==> src/rtl/instr_encoder.sv <==
// Frost32 instruction encoder: packs and range-checks field-level requests into 32-bit words.
// Optional FROST32_ENC_WIDE_IMM_EN adds the two-word cpyhi/orri constant-load expansion.
module instr_encoder (
  input  logic        clk,
  input  logic        rst_n,
  input  logic        in_valid,
  output logic        in_ready,
  input  logic [3:0]  in_group,
  input  logic [3:0]  in_opcode,
  input  logic [3:0]  in_ra,
  input  logic [3:0]  in_rb,
  input  logic [3:0]  in_rc,
  input  logic [31:0] in_imm,
  input  logic        in_wide,
  output logic        out_valid,
  input  logic        out_ready,
  output logic [31:0] out_word,
  output logic        err_pulse,
  output logic [15:0] word_cnt
);

`ifdef FROST32_ENC_WIDE_IMM_EN
  typedef enum logic [0:0] {S_RUN, S_WIDE_LO} state_t;
`else
  typedef enum logic [0:0] {S_RUN} state_t;
`endif

  state_t      r_state;
  logic        r_out_valid;
  logic [31:0] r_out_word;
  logic        r_err_pulse;
  logic [15:0] r_word_cnt;

  logic        w_accept;
  logic        w_handoff;
  logic        w_fits16;
  logic        w_fits12;
  logic        w_hi_zero;
  logic        w_signed_op;
  logic        w_legal;
  logic [31:0] w_enc;

  assign w_handoff = r_out_valid && out_ready;
  assign in_ready  = (r_state == S_RUN) && (!r_out_valid || out_ready);
  assign w_accept  = in_valid && in_ready;

  assign out_valid = r_out_valid;
  assign out_word  = r_out_word;
  assign err_pulse = r_err_pulse;
  assign word_cnt  = r_word_cnt;

  assign w_fits16    = (in_imm[31:15] == {17{in_imm[15]}});
  assign w_fits12    = (in_imm[31:11] == {21{in_imm[11]}});
  assign w_hi_zero   = (in_imm[31:16] == 16'h0000);
  assign w_signed_op = (in_opcode == 4'd3) || (in_opcode == 4'd5) || (in_opcode == 4'd14);

  always_comb begin
    w_legal = 1'b0;
    w_enc   = 32'h0000_0000;
    case (in_group)
      4'd0, 4'd3, 4'd4: begin
        w_enc   = {in_group, in_ra, in_rb, in_rc, 12'h000, in_opcode};
        w_legal = (in_group == 4'd0) ? (in_opcode < 4'd14) : (in_opcode < 4'd10);
      end
      4'd1: begin
        w_enc   = {in_group, in_ra, in_rb, in_opcode, in_imm[15:0]};
        w_legal = w_signed_op ? w_fits16 : w_hi_zero;
      end
      4'd2: begin
        w_enc   = {in_group, in_ra, in_rb, in_opcode, in_imm[15:0]};
        w_legal = (in_opcode < 4'd10) && w_fits16;
      end
      4'd5: begin
        // Upper half of group 5 carries an imm12 in place of rc; lower half carries rc only.
        if (in_opcode[3]) begin
          w_enc   = {in_group, in_ra, in_rb, 4'h0, in_imm[11:0], in_opcode};
          w_legal = w_fits12;
        end else begin
          w_enc   = {in_group, in_ra, in_rb, in_rc, 12'h000, in_opcode};
          w_legal = 1'b1;
        end
      end
      default: begin
        w_enc   = 32'h0000_0000;
        w_legal = 1'b0;
      end
    endcase
  end

`ifdef FROST32_ENC_WIDE_IMM_EN
  logic [31:0] r_lo_word;

  always_ff @(posedge clk or negedge rst_n) begin
    if (!rst_n) begin
      r_state     <= S_RUN;
      r_out_valid <= 1'b0;
      r_out_word  <= 32'h0000_0000;
      r_err_pulse <= 1'b0;
      r_word_cnt  <= 16'h0000;
      r_lo_word   <= 32'h0000_0000;
    end else begin
      r_err_pulse <= 1'b0;
      if (w_handoff) r_word_cnt <= r_word_cnt + 16'd1;
      case (r_state)
        S_RUN: begin
          if (w_accept) begin
            if (in_wide) begin
              r_out_word  <= {4'd1, in_ra, 4'd0, 4'd15, in_imm[31:16]};
              r_out_valid <= 1'b1;
              r_lo_word   <= {4'd1, in_ra, in_ra, 4'd8, in_imm[15:0]};
              r_state     <= S_WIDE_LO;
            end else if (w_legal) begin
              r_out_word  <= w_enc;
              r_out_valid <= 1'b1;
            end else begin
              r_out_valid <= 1'b0;
              r_err_pulse <= 1'b1;
            end
          end else if (w_handoff) begin
            r_out_valid <= 1'b0;
          end
        end
        S_WIDE_LO: begin
          if (w_handoff) begin
            r_out_word  <= r_lo_word;
            r_out_valid <= 1'b1;
            r_state     <= S_RUN;
          end
        end
        default: r_state <= S_RUN;
      endcase
    end
  end
`else
  logic w_unused_wide;
  assign w_unused_wide = in_wide;

  always_ff @(posedge clk or negedge rst_n) begin
    if (!rst_n) begin
      r_state     <= S_RUN;
      r_out_valid <= 1'b0;
      r_out_word  <= 32'h0000_0000;
      r_err_pulse <= 1'b0;
      r_word_cnt  <= 16'h0000;
    end else begin
      r_state     <= S_RUN;
      r_err_pulse <= 1'b0;
      if (w_handoff) r_word_cnt <= r_word_cnt + 16'd1;
      if (w_accept) begin
        if (w_legal) begin
          r_out_word  <= w_enc;
          r_out_valid <= 1'b1;
        end else begin
          r_out_valid <= 1'b0;
          r_err_pulse <= 1'b1;
        end
      end else if (w_handoff) begin
        r_out_valid <= 1'b0;
      end
    end
  end
`endif

endmodule

==> config.mk <==
export PLATFORM = asap7
export DESIGN_NAME = instr_encoder
export DESIGN_NICKNAME = d
export VERILOG_FILES = /design/src/rtl/instr_encoder.sv
export SDC_FILE = /design/constraint.sdc
export NUM_CORES = 1
export LEC_CHECK = 0
export BUFFER_PORTS_ARGS = -buffer_cell BUFx2_ASAP7_75t_R
export CAP_MARGIN = 30
export CORE_MARGIN = 0.75
export CORE_UTILIZATION = 48
export CORNER = TC
export CTS_BUF_LIST = BUFx8_ASAP7_75t_R
export CTS_CLUSTER_DIAMETER = 20
export DETAILED_ROUTE_END_ITERATION = 10
export GPL_TIMING_DRIVEN = 0
export PLACE_DENSITY = 0.91
export REMOVE_ABC_BUFFERS = 1
export SETUP_SLACK_MARGIN = 30.0
export SYNTH_ARGS = -nofsm -noshare
export SYNTH_HDL_FRONTEND = slang
export SYNTH_SLANG_ARGS = --single-unit
==> constraint.sdc <==
# times in ps, capacitances in fF
create_clock -name clk -period 305 [get_ports clk]
set_input_delay 0 -clock clk [delete_from_list [all_inputs] [get_ports clk]]
set_output_delay 0 -clock clk [all_outputs]
set_load 2 [all_outputs]
## Word-level counts from Yosys, hierarchy flattened

Index checks and enable logic that the tools add are counted.

| cells by class | value |
|---|---|
| eq/ne operators | 10 |
| muxes and demuxes | 11 |
| $lt $le $gt $ge | 2 |
| reduce and logical (&&, ||, !) cells | 13 |
| add/subtract/negate cells | 1 |

Operator list:

| kind | number |
|---|---|
| 32-bit case mux with 3 select lines | 1 |
| 20-bit == test | 1 |
| 20-bit 2-to-1 mux | 1 |
| 16-bit by 1-bit adder with 16-bit output, second input constant | 1 |
| 16-bit == test | 1 |
| 16-bit zero test | 1 |
| 4-bit by 2-bit == test with 1-bit output, second input constant | 3 |
| 4-bit by 3-bit == test with 1-bit output, second input constant | 3 |
| 4-bit < comparator, second input constant | 2 |
| 1-bit 2-to-1 mux | 8 |
| 4-bit by 1-bit == test with 1-bit output, second input constant | 1 |
| 4-bit == test, second input constant | 1 |
| 4-bit zero test | 1 |
| 1-bit case mux with 4 select lines | 1 |
| 1-bit logical AND | 3 |
| 1-bit logical OR | 3 |
| 3-bit OR reduction | 1 |
| 2-bit AND reduction | 1 |
| 2-bit nonzero test | 1 |
| 2-bit OR reduction | 1 |
| 1-bit zero test | 1 |

| word-level totals | value |
|---|---|
| word-level logic and storage cells | 41 |
| bits of input ports | 57 |
| bits in registers | 50 |
| output and inout bits | 51 |

## Logic depth before layout (Yosys ltp)

| depth | value |
|---|---|
| depth after elaboration | 7 |
| mapped depth | 8 |
| mapped depth without buffers | 6 |

## Worst setup path before layout

OpenSTA, ideal clock, no wires.

| timing path | value |
|---|---|
| path type | reg-to-reg |
| start | register r_word_cnt[3] (netlist: word_cnt[3]) |
| end | register r_word_cnt[15] (netlist: word_cnt[15]) |
| arrival | 306.3 ps |
| required time | 278.8 ps |
| slack | -27.5 ps |
| buffers on the path | 1 |
| stages on the path, launching flop included | 8 |
| cells stage by stage | DFFASRHQNx1 OR2x2 OR5x1 BUFx3 OR5x1 OR3x1 OR3x1 XNOR2x1 |

| between the ends | value |
|---|---|
| longest elaborated chain between the ends | 1 |

RTL lines:

| item | RTL line | text |
|---|---|---|
| start: declaration | 32 | `logic [15:0] r_word_cnt;` |
| start signal: assignment | 148 | `if (w_handoff) r_word_cnt <= r_word_cnt + 16'd1;` |
| 16-bit by 1-bit adder with 16-bit output | 148 |  |

No other way between the ends.
A chain may end at the register's enable or synchronous reset.

## Worst setup path after layout

| timing path | value |
|---|---|
| start | register r_word_cnt[2] (netlist: word_cnt[2]) |
| end | register r_word_cnt[15] (netlist: word_cnt[15]) |

The elaborated chain is that of the path after synthesis.

==> flow_summary.ini <==
[status]
run_status = finished clean

[floorplanning]
floorplan.die_area_um2 = 117
floorplan.initialDensity = 0.488
core_um2 = 85.3
floorplan.rows = 34
i_o_pins = 108
die_y_um = 10.8
die-width_um = 10.8

[route]
ant_nets = 0
m4_length_um = 137
top_layer_used = M5
dr.pass1.iters = 4
route.m3.wl_um = 492
route.layer.m2.wl_um = 300
totalWireLength_um = 969
vias_per_cell = 6.49
detail_route.iter0.violations = 102
remaining_drc_errors = 0
num_vias = 3510
post_detailed_route_wirelength_per_cell_um = 1.79

[setup_path]
timing.rr.start = word_cnt[2]
critical_path_required_ps = 336
regToRegSetupSlack_ps = 1
crit_fanout = 3
criticalPathCategory = reg2reg
critical_path.endpoint_type = flip-flop
crit_arrival_ps = 335
endpoint_of_the_most_critical_register_to_register_path = word_cnt[15]
nature_of_the_critical_path_startpoint = flip-flop
timing.reg2reg.worst_path_depth = 6

[clocking]
htree_levels = 2
tritoncts.num_buffers = 5
clk_path_buf_depth = 2
tritoncts_clock_tree = done
clock_tree.root_cell = BUFx8
path_clk_slew_ps = 18
cts_sinks = 49
clk-insertion-delay-late_ps = 49

[synth]
synth-simple-area-share = 0.170
synth_compound_gate_area_share = 0.239
synth_cell_types = 31
syn_std_cell_area_um2 = 41.6
main_combinational_cell_family_by_area_after_synthesis = compound AO/OA/AOI/OAI gates
synthXorXnorAreaFrac = 0.0467
synth.avg_cell_area_um2 = 0.147
yosys.area_share.adder = 0
synthArstFlopShare = 1.00
syn_inst = 282
yosysSeqAreaShare = 0.447
postSynth.topFlopCell = DFFASRHQNx1
register_bit_count_reported_by_yosys = 49
total_number_of_yosys_warnings = 1

[timing]
drv_slew = 0
max_slew_margin = 0.310
grt_setup_unrepaired = true
final_period_minus_worst_setup_slack_ps = 304
tightest_slew_ps = 221
final-hold-violation-count = 0
fin_setup_tns_ps = 0
hold_slack_ps = 1.11
timing.clock.skew_ps = 2.25
timing.final.crit_share = 0.996
setup_violations = 0
fmaxAchievable_mhz = 3290

[worst_hold_path]
min_delay_worst_endpoint = out_word[19]
hold_path.startpoint = in_rc[3]
whs_path_depth = 3
holdCritPathClass = in2reg

[finish]
antenna_cells = 0
areaGrowthSynthToFinish_pct = 37.3
n_fill_cell = 448
layout-drive-gt1-share = 0.448
layout_common_cells = BUFx2 (137), INVx1 (57), DFFASRHQNx1 (49), TIEHIx1 (49)
layout.cells.most_common = BUFx2
final_net_count = 529

[power]
vdd_ir_drop_max_mv = 3.73
pwr-share-comb = 0.406
power.leakage_nw = 37.9
cellPowerDensity_nw_per_um2 = 11500
p_int_uw = 431
share_of_power_burned_in_the_clock_network = 0.184
p_sw_uw = 225
switching_share = 0.343
sequentialPowerShare = 0.411

[global_routing]
via_count_of_the_first_global_routing_pass = 3338
grt_pass1_wl_um = 1490
grtUsageTotal = 0.101
grt_max_degree = 50
grt.overflow.total = 0

[placement]
globalplace.congestion = 0.546
detailedPlacementHpwl_um = 671
port-buffer-count = 105

[job]
max_cap_violations = 0
[layout make-up]
type,count,area (um2),area share
Clock inverter,3,0.160,0.00281
Sequential cell,49,18.6,0.325
Timing Repair Buffer,151,11.4,0.200
Clock buffer,5,0.875,0.0153
Multi-Input combinational cell,159,19.4,0.341
Tap cell,68,1.98,0.0347
Tie cell,50,2.19,0.0383
Inverter,56,2.45,0.0429
[power groups by stage]
stage	clock [mW]	combinational (mW)	sequential [mW]
floorplan	0	0.152	0.271
global placement	0	0.242	0.274
detailed placement	0	0.245	0.276
CTS	0.121	0.261	0.269
global route	0.128	0.280	0.272
finish	0.120	0.266	0.269
[routing by layer]
metal | track usage | up-vias
M6 | 0 | 0
M1 | - | 1311
M7 | 0 | -
M4 | 0.0357 | 61
M3 | 0.213 | 266
M5 | 0.0293 | 0
M2 | 0.212 | 1872
[cells in the mapped netlist, types with 3 or more instances]
cell type	instances	area share
AND3x1	5	0.011
XNOR2x2	11	0.042
NAND2x1	16	0.034
OR2x2	6	0.013
AND4x1	4	0.0098
OA22x2	20	0.070
AND2x2	7	0.015
OR3x1	10	0.021
DFFASRHQNx1	49	0.45
OAI22x1	11	0.039
INVx1	56	0.059
OR4x1	11	0.027
NAND3x1	4	0.015
OAI21x1	7	0.020
AO221x1	20	0.070
BUFx2	17	0.030
BUFx3	3	0.0063
NOR2x1	5	0.011
OR5x1	4	0.011
[metrics by stage]
stage	cells	power (mW)	cell area, um2	setup WS, ps	utilization
global route	541	0.680	57.1	-6.70	0.669
global placement	483	0.516	51.8	-120	0.608
detailed placement	483	0.520	51.8	-120	0.608
CTS	531	0.651	56.2	0.610	0.660
finish	541	0.656	57.1	1.07	0.669
floorplan	310	0.424	42.2	-69.8	-
[worst max path at each step]
stage | startpoint | endpoint
finish | word_cnt[2] | word_cnt[15]
floorplan | out_valid | out_word[0]
CTS | word_cnt[2] | word_cnt[15]
global placement | out_valid | out_word[12]
detailed placement | out_valid | out_word[17]
global route | word_cnt[3] | word_cnt[15]
[worst max-delay path, cell delays in order, from the launching register on]
cell and delay [ps]:
DFFASRHQNx1 61, OR2x2 28, OR5x1 52, OR5x1 52
OR3x1 40, OR3x1 39, XNOR2x1 14
[cell families after synthesis]
family,after synthesis
other cells,2
xor+xnor,12
flops,49
compound gates,70
simple gates,73
buf+inv,76
[sequential cells by signal, indices dropped and copies added, names as in the netlist]
signal / count
err_pulse: 1
out_valid: 1
out_word: 31
word_cnt: 16
[repair_timing]
item | CTS | global route
hold buffers | 28 | 4
cloned | 2 | 2
setup buffers | 10 | 4
endpoints found under the setup margin | 39 | 32
resized for setup | 2 | 0
pin swaps | 7 | 11
endpoints found under the hold margin | 65 | 4
Note: power is estimated with default switching activity, not from simulation.
